==> src/rtl/multi_byte_logic_sequencer.sv <==
// Byte-serial logic sequencer: applies AND/OR/XOR/NOT/LSL one byte per cycle, LSB byte first.
// Optional abort input is enabled by defining LOGIC_SEQ_ABORT_EN.
module multi_byte_logic_sequencer #(
  parameter int NBYTES = 2
) (
  input  logic                  clk,
  input  logic                  rst,
  input  logic                  in_valid,
  output logic                  in_ready,
  input  logic [2:0]            op,
  input  logic [8*NBYTES-1:0]   a,
  input  logic [8*NBYTES-1:0]   b,
  output logic                  out_valid,
  input  logic                  out_ready,
  output logic [8*NBYTES-1:0]   result,
  output logic                  carry,
  output logic                  zero,
  output logic                  err
`ifdef LOGIC_SEQ_ABORT_EN
  ,
  input  logic                  abort
`endif
);

  localparam int W    = 8 * NBYTES;
  localparam int IDXW = (NBYTES > 1) ? $clog2(NBYTES) : 1;

  localparam logic [1:0] IDLE = 2'd0;
  localparam logic [1:0] RUN  = 2'd1;
  localparam logic [1:0] DONE = 2'd2;

  localparam logic [2:0] OP_AND = 3'd0;
  localparam logic [2:0] OP_OR  = 3'd1;
  localparam logic [2:0] OP_XOR = 3'd2;
  localparam logic [2:0] OP_NOT = 3'd3;
  localparam logic [2:0] OP_LSL = 3'd4;

  logic [1:0]      state;
  logic [IDXW-1:0] idx;
  logic [2:0]      op_q;
  logic [W-1:0]    a_q;
  logic [W-1:0]    b_q;
  logic            acc;
  logic            shift_cy;

  logic [IDXW+2:0] bit_ofs;
  logic [7:0]      a_byte;
  logic [7:0]      b_byte;
  logic [7:0]      res_byte;
  logic            cin;
  logic            illegal;
  logic            last;
  logic            abort_req;
  logic [W-1:0]    byte_mask;
  logic [W-1:0]    byte_ins;

  // Shared 8-bit logic unit operating on the byte selected by idx.
  always_comb begin
    bit_ofs   = {idx, 3'b000};
    a_byte    = a_q[bit_ofs +: 8];
    b_byte    = b_q[bit_ofs +: 8];
    cin       = (idx == '0) ? 1'b0 : shift_cy;
    illegal   = (op_q > OP_LSL);
    last      = (idx == IDXW'(NBYTES - 1));
    res_byte  = 8'h00;
    case (op_q)
      OP_AND:  res_byte = a_byte & b_byte;
      OP_OR:   res_byte = a_byte | b_byte;
      OP_XOR:  res_byte = a_byte ^ b_byte;
      OP_NOT:  res_byte = ~a_byte;
      OP_LSL:  res_byte = {a_byte[6:0], cin};
      default: res_byte = 8'h00;
    endcase
    byte_mask = W'(8'hFF) << bit_ofs;
    byte_ins  = W'(res_byte) << bit_ofs;
  end

`ifdef LOGIC_SEQ_ABORT_EN
  assign abort_req = abort && (state != IDLE);
`else
  assign abort_req = 1'b0;
`endif

  assign in_ready  = (state == IDLE);
  assign out_valid = (state == DONE);

  // Flags settle on DONE entry and are left untouched until the next accept or abort.
  always_ff @(posedge clk) begin
    if (rst) begin
      state    <= IDLE;
      idx      <= '0;
      op_q     <= '0;
      a_q      <= '0;
      b_q      <= '0;
      acc      <= 1'b0;
      shift_cy <= 1'b0;
      result   <= '0;
      carry    <= 1'b0;
      zero     <= 1'b0;
      err      <= 1'b0;
    end else if (abort_req) begin
      state    <= IDLE;
      idx      <= '0;
      acc      <= 1'b0;
      shift_cy <= 1'b0;
      result   <= '0;
      carry    <= 1'b0;
      zero     <= 1'b0;
      err      <= 1'b0;
    end else begin
      case (state)
        IDLE: begin
          if (in_valid) begin
            op_q     <= op;
            a_q      <= a;
            b_q      <= b;
            idx      <= '0;
            acc      <= 1'b0;
            shift_cy <= 1'b0;
            result   <= '0;
            carry    <= 1'b0;
            zero     <= 1'b0;
            err      <= 1'b0;
            state    <= RUN;
          end
        end
        RUN: begin
          result   <= (result & ~byte_mask) | byte_ins;
          acc      <= acc | (|res_byte);
          shift_cy <= a_byte[7];
          if (illegal) begin
            err <= 1'b1;
          end
          if (last) begin
            zero  <= ~(acc | (|res_byte));
            carry <= (op_q == OP_LSL) ? a_q[W-1] : 1'b0;
            state <= DONE;
          end else begin
            idx <= idx + 1'b1;
          end
        end
        DONE: begin
          if (out_ready) begin
            state <= IDLE;
          end
        end
        default: state <= IDLE;
      endcase
    end
  end

endmodule
==> config.mk <==
export PLATFORM = asap7
export DESIGN_NAME = multi_byte_logic_sequencer
export DESIGN_NICKNAME = d
export VERILOG_FILES = /design/src/rtl/multi_byte_logic_sequencer.sv
export SDC_FILE = /design/constraint.sdc
export NUM_CORES = 1
export LEC_CHECK = 0
export BUFFER_PORTS_ARGS = -buffer_cell BUFx2_ASAP7_75t_R
export CAP_MARGIN = 10
export CORE_MARGIN = 0.75
export CORE_UTILIZATION = 45
export CORNER = BC
export CTS_BUF_LIST = BUFx4_ASAP7_75t_R BUFx8_ASAP7_75t_R
export DETAILED_ROUTE_END_ITERATION = 7
export PLACE_DENSITY = 0.67
export SLEW_MARGIN = 30
export SYNTH_ARGS = -nofsm -noshare
export SYNTH_HDL_FRONTEND = slang
export SYNTH_SLANG_ARGS = --single-unit
export TNS_END_PERCENT = 5
==> constraint.sdc <==
# times in ps, capacitances in fF
create_clock -name clk -period 340 [get_ports clk]
set_input_delay 17 -clock clk [delete_from_list [all_inputs] [get_ports clk]]
set_output_delay 17 -clock clk [all_outputs]
set_load 0.5 [all_outputs]
# Word-level counts from Yosys, hierarchy flattened
# Index checks and enable logic that the tools add are counted.
# totals
register_bits	59
# classes
n_addsub	1
n_lt_le_gt_ge	1
n_eq_ne	10
n_shift	4
muxes	20
bitwise	9
n_reduce_logical	9
# ops
operator	n
$pmux 8 s5	1
$pmux 16 s2	1
$shiftx 16x5->8	2
$and 16x16->16	1
$mux 16	1
$not 16->16	1
$or 16x16->16	1
$shl 8x4->16	1
$shl 8x4->16 const A	1
$pmux 1 s2	6
$reduce_and 3->1	3
$and 8x8->8	1
$not 8->8	1
$or 8x8->8	1
$reduce_or 8->1	1
$xor 8x8->8	1
$mux 1	7
$eq 3x2->1 const B	2
$mux 2	3
$ne 2x2->1 const B	3
$pmux 2 s3	1
$reduce_and 2->1	2
$eq 3x1->1 const B	1
$eq 3x3->1 const B	1
other kinds (10)	10

# Longest topological paths before layout
# Gate-level depths: netlist of the first run.
# logic_depth
word_depth	8
ltp_mapped	8

# Worst setup path before layout of the first run
# No wires, ideal clock.
# synth_path
path_type	reg-to-reg
from	register idx
to	register zero
setup_ps	15.2
t_arrival_ps	187.8
required_ps	324.8
path_slack_ps	137.1
stages_incl_launch_ff	9
synth_period_minus_slack_ps	202.9
path_cell_list	DFFHQNx1 > BUFx6f > INVx5 > BUFx12f > AO21x2 > OA211x2 > OA31x2 > AND4x1 > AO31x2
# synth_between
elab_chain_cells	8
# synth_lines
item	line_no	source
from (decl)	39	logic [IDXW-1:0] idx;
from (signal assigned)	139	idx <= idx + 1'b1;
$shiftx 16x5->8, on equally long branches	60, 61	
$xor 8x8->8 (tied with other cells)	69	OP_XOR: res_byte = a_byte ^ b_byte;
$pmux 8 s5	66	case (op_q)
$reduce_or 8->1	135	zero <= ~(acc | (|res_byte));
$or 1x1->1	135	
$not 1->1	135	
$mux 1	134	if (last) begin
$pmux 1 s2	111	case (state)
to (signal assigned)	135	
to (decl)	17	output logic zero,
# Several ways; a longest one is shown, not always the timed one. The select of a mux whose other input is x is not followed.
# A chain may end at the register's enable or synchronous reset.

# Worst setup path in the final report of the first run
# layout_path
from	register idx
to	register result[2]
# layout_between
elab_chain_cells	6
# layout_lines
item	line_no	source
$shiftx 16x5->8, on equally long branches	60, 61	
$xor 8x8->8 (tied with other cells)	69	
$pmux 8 s5	66	
$shl 8x4->16	75	byte_ins = W'(res_byte) << bit_ofs;
$or 16x16->16 (*)	128	result <= (result & ~byte_mask) | byte_ins;
$pmux 16 s2 (*)	111	
to (signal assigned)	128	
to (decl)	15	output logic [8*NBYTES-1:0] result,
# Every way passes the cells marked *; elsewhere a longest branch is shown, timed or not.

==> results of run 1 <==
-- timing repair --
| item | 4_1_cts | 5_1_grt |
|---|---|---|
| gates resized for setup | 0 | 0 |
| endpoints found under the hold margin | 38 | 0 |
| hold buffers | 40 | 0 |
-- cell usage in the layout (no fill, tap or decap), types with 10 or more instances in the layout --
cell type | netlist | layout
BUFx4 | 0 | 10
NAND2x1 | 44 | 44
OR3x1 | 15 | 14
OA211x2 | 42 | 42
INVx1 | 27 | 27
AO21x1 | 14 | 14
OAI22x1 | 16 | 16
DFFHQNx1 | 59 | 59
AOI21x1 | 12 | 12
AND3x1 | 11 | 11
AND2x2 | 43 | 43
BUFx2 | 15 | 99
-- state kept, by name (all words and copies together), names as in the netlist --
signal and flops:
state 2, acc 1, idx 1, a_q 16, err 1, zero 1
result 16, shift_cy 1, b_q 16, carry 1, op_q 3
-- cell type report --
class / count / area (sq um) / share of cell area
Clock inverter: 3 / 0.190 / 0.00321
Timing Repair Buffer: 102 / 7.54 / 0.128
Sequential cell: 59 / 17.2 / 0.291
Tap cell: 76 / 2.22 / 0.0375
Multi-Input combinational cell: 262 / 29.4 / 0.498
Inverter: 28 / 1.28 / 0.0217
Clock buffer: 11 / 1.20 / 0.0202
-- stage by stage --
stage                     cells  hold WS, ps  cell area, sq um  worst slack (ps)
after floorplan             376         24.8              50.4               137
after global placement      487         31.5              54.7              98.1
after detailed placement    487         31.7              54.7              95.2
after CTS                   541         1.39              59.0              97.9
after global routing        541       0.0831              59.0              87.2
final                       541         2.66              59.0              97.9
-- per-layer routing --
metal | up-vias | global-route usage
M1 | 1515 | -
M6 | 0 | 0
M5 | 0 | 0.0243
M7 | - | 0
M4 | 28 | 0.0200
M2 | 1916 | 0.198
M3 | 137 | 0.160
-- critical path: stages (launching register included) --
cell and delay, ps:
DFFHQNx1 66, INVx5 29, OR3x1 57, NAND2x1 50
OAI22x1 14, AND2x2 18
-- cell families after synthesis --
group           share of synthesized area
compound gates                      0.339
buf+inv                            0.0760
flops                               0.341
simple gates                        0.244
-- worst paths after layout --
check                          startpoint                       to  slack, ps  depth (start not counted)
setup / recovery         idx$_SDFFE_PP0P_   result[2]$_SDFFE_PP0P_         98                          5
hold reg to reg   result[10]$_SDFFE_PP0P_  result[10]$_SDFFE_PP0P_         49                          2
hold / removal                       b[3]      b_q[3]$_SDFFE_PP0P_          3                          3
setup reg to reg         idx$_SDFFE_PP0P_   result[2]$_SDFFE_PP0P_         98                          5
-- power breakdown --
part           internal (mW)  switching [mW]
registers              0.287          0.0197
logic                  0.119           0.121
clock network         0.0863          0.0920
total                  0.493           0.233
==> qor.yml, run 1 <==
run_status:
  outcome: "finished, final reports clean"
worst_setup_path:
  startpoint_type: "flop"
  critPathKind: "reg2reg"
  critical_path.max_fanout: 28
  worstPathRequired_ps: 382
  critPathCaptureType: "flop"
  arrival_ps: 284
global_routing:
  gr-total-overflow: 0
  grt_usage: 0.0825
  grt_max_degree: 71
  grt_pass1_wl_um: 1610
  first_global_vias: 3486
pwr:
  power_density_nw_per_um2: 12300
  irDropWorstVdd_mv: 3.82
  leakagePower_nw: 35.6
  finalPower_mw: 0.726
clock_tree:
  cts_setup_buffers: 0
  cts_root_buf: "BUFx4"
  path_clk_slew_ps: 15
  cts_tree: "done"
  clock_latency_ps: 45
  numClockSinks: 59
  cts.path.max_buffers: 2
  cts_inserted_buffers: 9
  cts-htree-levels: 3
final_layout:
  drive_gt1_frac: 0.508
  nNetsFinal: 501
  syn2layout_area_growth_pct: 17.1
  n_fill_cell: 562
  final_core_util: 0.547
  n_antenna_cell: 0
drt:
  drt-initial-drc-count: 65
  dr.max_layer_used: "M5"
  drt.antenna.violating_nets: 0
  wl_um: 964
  dr.pass1.iters: 4
  wl_m2_um: 431
  dr_total_vias: 3596
  dr_wl_m4_um: 54
  drt-wirelength-per-cell_um: 1.78
  drc_errors: 0
  avgViaCountPerCell: 6.65
  wl_m3_um: 459
synthesis:
  avgSynthCellArea_sq_um: 0.134
  async_flop_share: 0
  synth_commonest_cells: "DFFHQNx1 (59), NAND2x1 (44), AND2x2 (43)"
  synthDistinctLibCells: 34
  syn-instance-count: 376
  synth_seq_cells: 59
  synth_flop_cell: "DFFHQNx1"
  ys_top_cells_by_area: "DFFHQNx1 (34%), OA211x2 (9.7%), NAND2x1 (7.6%)"
  syn-cell-area_sq_um: 50.4
  synth_top_cell_area_share: 0.341
  synth_top_cell_by_area: "DFFHQNx1"
  ys_warn_count: 1
  yosysSeqAreaShare: 0.341
  synth_most_common_cell: "DFFHQNx1"
  synth_nets: 415
sta:
  timing.final.crit_period_ps: 242
  max_freq_ghz: 4.13
  finalSetupTns_ps: 0
  slew_headroom: 0.622
  setup_viol: 0
  slew_violations: 0
  min_period_over_period: 0.712
  rsz0062_at_grt: "false"
  worst_pin_slew_ps: 121
  fin_skew_ps: 3.05
  hold_viol_final: 0
floorplanning:
  die_h_um: 12.1
  die_x_um: 12.1
  coreArea_sq_um: 108
  initial_utilization: 0.467
  fp-row-count: 38
  dieArea_sq_um: 146
  num_io_pins: 60
place:
  gp_congestion: 0.575
  dp_hpwl_um: 703
  port-buffer-count: 59
flow_run:
  maxCapViolCount: 0
worst_hold_path:
  hold_path_class: "in2reg"
Note: power is estimated with default switching activity, not from simulation.
==> inputs of run 2 (changes only) <==
--- a/config.mk
+++ b/config.mk
@@ -5,6 +5,7 @@
 export SDC_FILE = /design/constraint.sdc
 export NUM_CORES = 1
 export LEC_CHECK = 0
+export ABC_AREA = 1
 export BUFFER_PORTS_ARGS = -buffer_cell BUFx2_ASAP7_75t_R
 export CAP_MARGIN = 10
 export CORE_MARGIN = 0.75
==> constraint.sdc (replaced) <==
# times in ps, capacitances in fF
create_clock -name clk -period 231 [get_ports clk]
set_input_delay 11.55 -clock clk [delete_from_list [all_inputs] [get_ports clk]]
set_output_delay 11.55 -clock clk [all_outputs]
set_load 0.5 [all_outputs]
==> run 2 against run 1 <==
Power is 53% higher. Via count is 11% higher. Critical path depth is 7 higher. Sequential cell count stayed put. Highest routed layer unchanged. Die area is 1.0% higher. Largest cell class unchanged. Synthesized area is 1.2% higher. Cell area is 11% higher. Non-clock buffer count is 59 higher. Clock power is 70% higher. Largest power group unchanged. Core utilization is 3.8 points higher.
==> qor.yml, run 2 <==
sta:
  max_freq_ghz: 4.44  # was 4.13 GHz
  timing.final.crit_period_ps: 225  # was 242 ps
  hold_viol_final: 0  # unchanged
  fin_skew_ps: 3.01  # was 3.05 ps
  rsz0062_at_grt: "true"  # was false
  setup_viol: 0  # unchanged
  holdWs_ps: 2.93  # was 2.66 ps
  slew_violations: 0  # unchanged
  slew_headroom: 0.699  # was 0.622
  min_period_over_period: 0.975  # was 0.712
  worst_pin_slew_ps: 96.4  # was 121 ps
final_layout:
  final_core_util: 0.584  # was 0.547
  n_fill_cell: 639  # was 562
  nNetsFinal: 622  # was 501
  syn2layout_area_growth_pct: 28.2  # was 17.1%
  stdcell_area_sq_um: 65.4  # was 59.0 sq um
  mostFrequentLayoutCells: "BUFx2 (133), NAND2x1 (68), OA21x2 (67), DFFHQNx1 (58), INVx1 (57)"  # was BUFx2 (99), DFFHQNx1 (59), NAND2x1 (44), AND2x2 (43), OA211x2 (42)
  n_antenna_cell: 0  # unchanged
  drive_gt1_frac: 0.488  # was 0.508
  final_common_cell: "BUFx2"  # unchanged
  reg_top3: "a_q (16), b_q (16), result (16)"  # unchanged
worst_setup_path:
  cpMostUsedCell: "NAND2x1"
  slowest_delay_ps: 50  # was 66 ps
  crit_chain: "BUFx6f, BUFx4f, NAND2x1, NAND2x1, AND2x2, AOI21x1, NOR2x1, NAND2x1, NOR2x1, NAND2x1, OAI21x1, AOI21x1"  # was INVx5, OR3x1, NAND2x1, OAI22x1, AND2x2
  worstPathRequired_ps: 263  # was 382 ps
  critical_path.max_fanout: 7  # was 28
  crit_buf_inv: 2  # was 1
  critPathCaptureType: "flop"  # unchanged
  arrival_ps: 258  # was 284 ps
  critPathKind: "reg2reg"  # unchanged
  startpoint_type: "flop"  # unchanged
  cp_top_family: "simple AND/OR/NAND/NOR gates"  # unchanged
  cp_slowest_cell: "DFFHQNx2"  # was DFFHQNx1
drt:
  drt-wirelength-per-cell_um: 1.51  # was 1.78 um
  drt.antenna.violating_nets: 0  # unchanged
  drc_errors: 0  # unchanged
  dr_total_vias: 3986  # was 3596
  drt-initial-drc-count: 84  # was 65
  dr.pass1.iters: 2  # was 4
  wl_m3_um: 537  # was 459 um
  avgViaCountPerCell: 5.98  # was 6.65
  dr_wl_m4_um: 55  # was 54 um
  wl_m2_um: 379  # was 431 um
  wl_um: 1010  # was 964 um
floorplanning:
  fp-row-count: 39  # was 38
  die_h_um: 12.2  # was 12.1 um
  coreArea_sq_um: 112  # was 108 sq um
  num_io_pins: 60  # unchanged
  initial_utilization: 0.456  # was 0.467
  dieArea_sq_um: 148  # was 146 sq um
  die_x_um: 12.2  # was 12.1 um
synthesis:
  synth_seq_cells: 59  # unchanged
  syn-instance-count: 433  # was 376
  yosysSeqAreaShare: 0.337  # was 0.341
  synth_flop_cell: "DFFHQNx1"  # unchanged
  synth_nets: 472  # was 415
  synth_top_cell_by_area: "DFFHQNx1"  # unchanged
  synthDistinctLibCells: 23  # was 34
  async_flop_share: 0  # unchanged
  syn-cell-area_sq_um: 51.0  # was 50.4 sq um
  synth_commonest_cells: "NAND2x1 (69), OA21x2 (67), DFFHQNx1 (59)"  # was DFFHQNx1 (59), NAND2x1 (44), AND2x2 (43)
  ys_warn_count: 1  # unchanged
  synth_top_cell_area_share: 0.337  # was 0.341
  ys_top_cells_by_area: "DFFHQNx1 (34%), OA21x2 (13%), NAND2x1 (12%)"  # was DFFHQNx1 (34%), OA211x2 (9.7%), NAND2x1 (7.6%)
  synth_most_common_cell: "NAND2x1"  # was DFFHQNx1
  avgSynthCellArea_sq_um: 0.118  # was 0.134 sq um
global_routing:
  grt_max_degree: 47  # was 71
  first_global_vias: 3892  # was 3486
  grt_pass1_wl_um: 1630  # was 1610 um
  gr-total-overflow: 0  # unchanged
  grt_usage: 0.0850  # was 0.0825
clock_tree:
  cts_tree: "done"  # unchanged
  cts.path.max_buffers: 2  # unchanged
  numClockSinks: 59  # unchanged
  path_clk_slew_ps: 16  # was 15 ps
  cts_inserted_buffers: 9  # unchanged
  clock_latency_ps: 46  # was 45 ps
  cts_root_buf: "BUFx4"  # unchanged
  cts-htree-levels: 3  # unchanged
place:
  port-buffer-count: 59  # unchanged
  placed_area_sq_um: 57.2  # was 54.7 sq um
  gp_congestion: 0.548  # was 0.575
  dp_hpwl_um: 713  # was 703 um
flow_run:
  maxCapViolCount: 0  # unchanged
run_status:
  outcome: "finished, final reports clean"  # unchanged
pwr:
  leakagePower_nw: 42.3  # was 35.6 nW
  power_density_nw_per_um2: 17000  # was 12300 nW/um^2
  irDropWorstVdd_mv: 5.78  # was 3.82 mV
worst_hold_path:
  hold_path_class: "in2reg"  # unchanged
## run 2: area by class of cell
class | instances | area, sq um | area share
clock buffers | 14 | 1.57 | 0.0241
well taps | 78 | 2.27 | 0.0348
multi-input cells | 290 | 29.0 | 0.444
inverters | 62 | 2.81 | 0.0430
clock inverters | 2 | 0.117 | 0.00178
flip-flops and latches | 59 | 17.2 | 0.263
repair buffers | 161 | 12.4 | 0.190
## run 2: where the power goes
| group | total, mW | switching, mW | leakage, nW | internal, mW |
|---|---|---|---|---|
| Sequential | 0.441 | 0.0187 | 9.62 | 0.422 |
| Combinational | 0.370 | 0.202 | 31.4 | 0.168 |
| Clock | 0.303 | 0.139 | 1.28 | 0.164 |
## run 2: per-layer routing
metal	vias up	GRT usage	share of wire
M4	57	0.0234	0.055
M5	0	0.0270	0.035
M1	1682	-	-
M7	-	0	0
M2	2109	0.171	0.38
M6	0	0	0
M3	138	0.189	0.53
## run 2: logic make-up (layout without fill, tap and decap cells)
kind of cell	after synthesis	count (layout)	synth area share
AO/OA/AOI/OAI	131	131	0.273
buffers and inverters	84	239	0.0954
AND/OR/NAND/NOR	159	159	0.294
flip-flops	59	59	0.337
## run 2: per-stage QoR
step	std cells	setup TNS [ps]	setup slack (ps)	power, mW
global route	666	-4.25	-3.11	1.15
floorplan	433	0	21.6	0.734
CTS	656	0	2.74	1.10
detailed placement	566	0	7.35	0.781
global placement	566	0	9.43	0.779
finish	666	0	5.66	1.11
## run 2: tightest hold or removal path, delay by kind of cell
family                 cells  cell delay (ps)
buffers and inverters      3               34
AO/OA/AOI/OAI              1               16
## run 2: worst paths after layout
| kind | startpoint | to | slack [ps] | cells after the start |
|---|---|---|---|---|
| min reg2reg | b_q[7]$_SDFFE_PP0P_ | b_q[7]$_SDFFE_PP0P_ | 51 | 2 |
| max reg2reg | idx$_SDFFE_PP0P_ | acc$_SDFFE_PP0P_ | 6 | 12 |
| max | idx$_SDFFE_PP0P_ | acc$_SDFFE_PP0P_ | 6 | 12 |
| min | a[9] | a_q[9]$_SDFFE_PP0P_ | 3 | 4 |
## run 2: repair_timing
| action | in CTS | in global routing |
|---|---|---|
| hold buffers | 74 | 0 |
| setup endpoints to repair | 0 | 2 |
| gates resized for setup | 0 | 9 |
| setup buffers | 0 | 9 |
| hold endpoints to repair | 40 | 0 |
==> inputs of run 3 (changes only) <==
--- a/config.mk
+++ b/config.mk
@@ -8,12 +8,14 @@
 export ABC_AREA = 1
 export BUFFER_PORTS_ARGS = -buffer_cell BUFx2_ASAP7_75t_R
 export CAP_MARGIN = 10
+export CELL_PAD_IN_SITES_DETAIL_PLACEMENT = 0
+export CELL_PAD_IN_SITES_GLOBAL_PLACEMENT = 1
 export CORE_MARGIN = 0.75
 export CORE_UTILIZATION = 45
 export CORNER = BC
 export CTS_BUF_LIST = BUFx4_ASAP7_75t_R BUFx8_ASAP7_75t_R
 export DETAILED_ROUTE_END_ITERATION = 7
-export PLACE_DENSITY = 0.67
+export PLACE_DENSITY = 0.82
 export SLEW_MARGIN = 30
 export SYNTH_ARGS = -nofsm -noshare
 export SYNTH_HDL_FRONTEND = slang
==> run 3 against run 2 <==
Critical path depth decreased by 2. Final cell count shrank 2.1%. Cell area fell by 1.2%. Core utilization down 0.72 points. Clock skew fell by 0.12 ps. First-iteration DRC count decreased by 9.5%. Critical endpoint unchanged. Routed wire length increased by 2.1%. Global-route usage increased by 0.32 points. Largest power group unchanged. Sequential power about the same.
==> qor.yml, run 3 (synthesis gave the netlist of run 2 again) <==
run_status:
  outcome: "finished, final reports clean"  # unchanged
sta:
  rsz0062_at_grt: "true"  # unchanged
  setup_viol: 0  # unchanged
  holdWs_ps: 3.10  # was 2.93 ps
  max_freq_ghz: 4.39  # was 4.44 GHz
  slew_headroom: 0.712  # was 0.699
  min_period_over_period: 0.985  # was 0.975
  timing.final.crit_period_ps: 228  # was 225 ps
  slew_violations: 0  # unchanged
  finalSetupTns_ps: 0  # unchanged
  worst_pin_slew_ps: 92.2  # was 96.4 ps
  hold_viol_final: 0  # unchanged
  fin_skew_ps: 2.89  # was 3.01 ps
final_layout:
  nNetsFinal: 610  # was 622
  n_antenna_cell: 0  # unchanged
  n_fill_cell: 629  # was 639
  final_common_cell: "BUFx2"  # unchanged
  mostFrequentLayoutCells: "BUFx2 (133), OA21x2 (67), NAND2x1 (66), DFFHQNx1 (58), INVx1 (57)"  # was BUFx2 (133), NAND2x1 (68), OA21x2 (67), DFFHQNx1 (58), INVx1 (57)
  multi_input_area_sq_um: 29.1  # was 29.0 sq um
  regArea_sq_um: 17.2  # unchanged
  reg_top3: "a_q (16), b_q (16), result (16)"  # unchanged
  stdcell_area_sq_um: 64.6  # was 65.4 sq um
  syn2layout_area_growth_pct: 26.6  # was 28.2%
  drive_gt1_frac: 0.479  # was 0.488
worst_hold_path:
  hold_path_class: "in2reg"  # unchanged
  min-delay-start: "b[15]"  # was a[9]
  whs_path_depth: 4  # unchanged
  worstHoldEndpoint: "b_q[15]$_SDFFE_PP0P_"  # was a_q[9]$_SDFFE_PP0P_
place:
  placed_area_sq_um: 57.2  # about the same
  port-buffer-count: 59  # unchanged
  dp_hpwl_um: 715  # was 713 um
  gp_congestion: 0.550  # was 0.548
floorplanning:
  num_io_pins: 60  # unchanged
  coreArea_sq_um: 112  # unchanged
  die_x_um: 12.2  # unchanged
  die_h_um: 12.2  # unchanged
  initial_utilization: 0.456  # unchanged
  dieArea_sq_um: 148  # unchanged
  fp-row-count: 39  # unchanged
worst_setup_path:
  critPathKind: "reg2reg"  # unchanged
  startpoint_type: "flop"  # unchanged
  slowest_delay_ps: 52  # was 50 ps
  cp_slowest_cell: "DFFHQNx2"  # unchanged
  crit_chain: "BUFx24, NAND2x2, OAI21x1, AND2x2, AO21x1, NAND2x1, NOR2x1, NAND2x1, OAI21x1, AOI21x1"  # was BUFx6f, BUFx4f, NAND2x1, NAND2x1, AND2x2, AOI21x1, NOR2x1, NAND2x1, NOR2x1, NAND2x1, OAI21x1, AOI21x1
  critical_path.max_fanout: 19  # was 7
  rr_endpoint: "acc$_SDFFE_PP0P_"  # unchanged
  arrival_ps: 260  # was 258 ps
  critPathCaptureType: "flop"  # unchanged
  timing.rr.start: "idx$_SDFFE_PP0P_"  # unchanged
  reg2reg_setup_slack_ps: 3  # was 6 ps
  reg2reg_depth: 10  # was 12
  worstPathRequired_ps: 264  # was 263 ps
drt:
  drc_errors: 0  # unchanged
  drt-wirelength-per-cell_um: 1.58  # was 1.51 um
  drt.antenna.violating_nets: 0  # unchanged
  dr_total_vias: 3923  # was 3986
  wl_um: 1030  # was 1010 um
  avgViaCountPerCell: 6.02  # was 5.98
  drt-initial-drc-count: 76  # was 84
  dr.pass1.iters: 2  # unchanged
pwr:
  leakagePower_nw: 41.8  # was 42.3 nW
  p_switching_mw: 0.359  # was 0.360 mW
  combPwrFrac: 0.336  # was 0.332
  internal-power_mw: 0.719  # was 0.754 mW
  power_density_nw_per_um2: 16700  # was 17000 nW/um^2
  p_seq_frac: 0.410  # was 0.396
  sw_frac_of_total: 0.333  # was 0.323
  clockPowerShare: 0.254  # was 0.272
  irDropWorstVdd_mv: 5.41  # was 5.78 mV
clock_tree:
  cts-htree-levels: 3  # unchanged
  cts_inserted_buffers: 9  # unchanged
  clock_latency_ps: 46  # about the same
  numClockSinks: 59  # unchanged
  cts_tree: "done"  # unchanged
  cts.path.max_buffers: 2  # unchanged
  cts_root_buf: "BUFx4"  # unchanged
  path_clk_slew_ps: 15  # was 16 ps
global_routing:
  first_global_vias: 3935  # was 3892
  gr-total-overflow: 0  # unchanged
  grt_max_degree: 47  # unchanged
  grt_pass1_wl_um: 1700  # was 1630 um
  grt_usage: 0.0881  # was 0.0850
flow_run:
  maxCapViolCount: 0  # unchanged
run 3: metal layers:
metal | up-vias | wire length (um) | global-route usage
M1 | 1656 | - | -
M2 | 2065 | 382 | 0.172
M3 | 144 | 555 | 0.200
M4 | 58 | 46 | 0.0212
M5 | 0 | 42 | 0.0320
M6 | 0 | 0 | 0
M7 | - | 0 | 0
run 3: per-stage QoR:
| stage | cells | util | setup slack [ps] | total power [mW] |
|---|---|---|---|---|
| after CTS | 650 | 0.572 | 0.705 | 1.07 |
| after global routing | 652 | 0.577 | -4.90 | 1.11 |
| final | 652 | 0.577 | 3.37 | 1.08 |
| after floorplan | 433 | - | 21.6 | 0.734 |
| after detailed placement | 562 | 0.510 | 3.93 | 0.782 |
| after global placement | 562 | 0.510 | 6.02 | 0.779 |
run 3: how the worst max path moves through the flow:
stage                               from           endpoint  slack (ps)  cells after the start
detailed placement      idx$_SDFFE_PP0P_   acc$_SDFFE_PP0P_           4                     11
finish                  idx$_SDFFE_PP0P_   acc$_SDFFE_PP0P_           3                     10
global route            idx$_SDFFE_PP0P_   acc$_SDFFE_PP0P_          -5                     11
CTS                     idx$_SDFFE_PP0P_   acc$_SDFFE_PP0P_         0.7                     11
floorplan           op_q[1]$_SDFFE_PP0P_   acc$_SDFFE_PP0P_          22                     11
global placement        idx$_SDFFE_PP0P_  zero$_SDFFE_PP0P_           6                     11
run 3: cell type report:
cell class	instances	share of cell area
Inverter	62	0.0435
Multi-Input combinational cell	290	0.451
Sequential cell	59	0.266
Clock buffer	11	0.0196
Clock inverter	3	0.00271
Tap cell	78	0.0352
Timing Repair Buffer	149	0.182
run 3: power groups by stage:
stage	combinational, mW	sequential (mW)	clock, mW
after floorplan	0.282	0.453	0
after global placement	0.326	0.453	0
after detailed placement	0.329	0.453	0
after CTS	0.356	0.441	0.276
after global routing	0.380	0.443	0.287
final	0.363	0.441	0.274
run 3: repair_timing:
action | 4_1_cts | 5_1_grt
hold buffers | 74 | 0
cloned | 0 | 1
hold endpoints to repair | 40 | 0
setup buffers | 0 | 1
resized for setup | 2 | 3
endpoints found under the setup margin | 1 | 5
pin swaps | 0 | 2
run 3: worst max-delay path, delay by kind of cell, from the launching register on:
family | cells | cell delay, ps
AND/OR/NAND/NOR | 5 | 73
AO/OA/AOI/OAI | 4 | 54
flip-flops | 1 | 52
buffers and inverters | 1 | 27
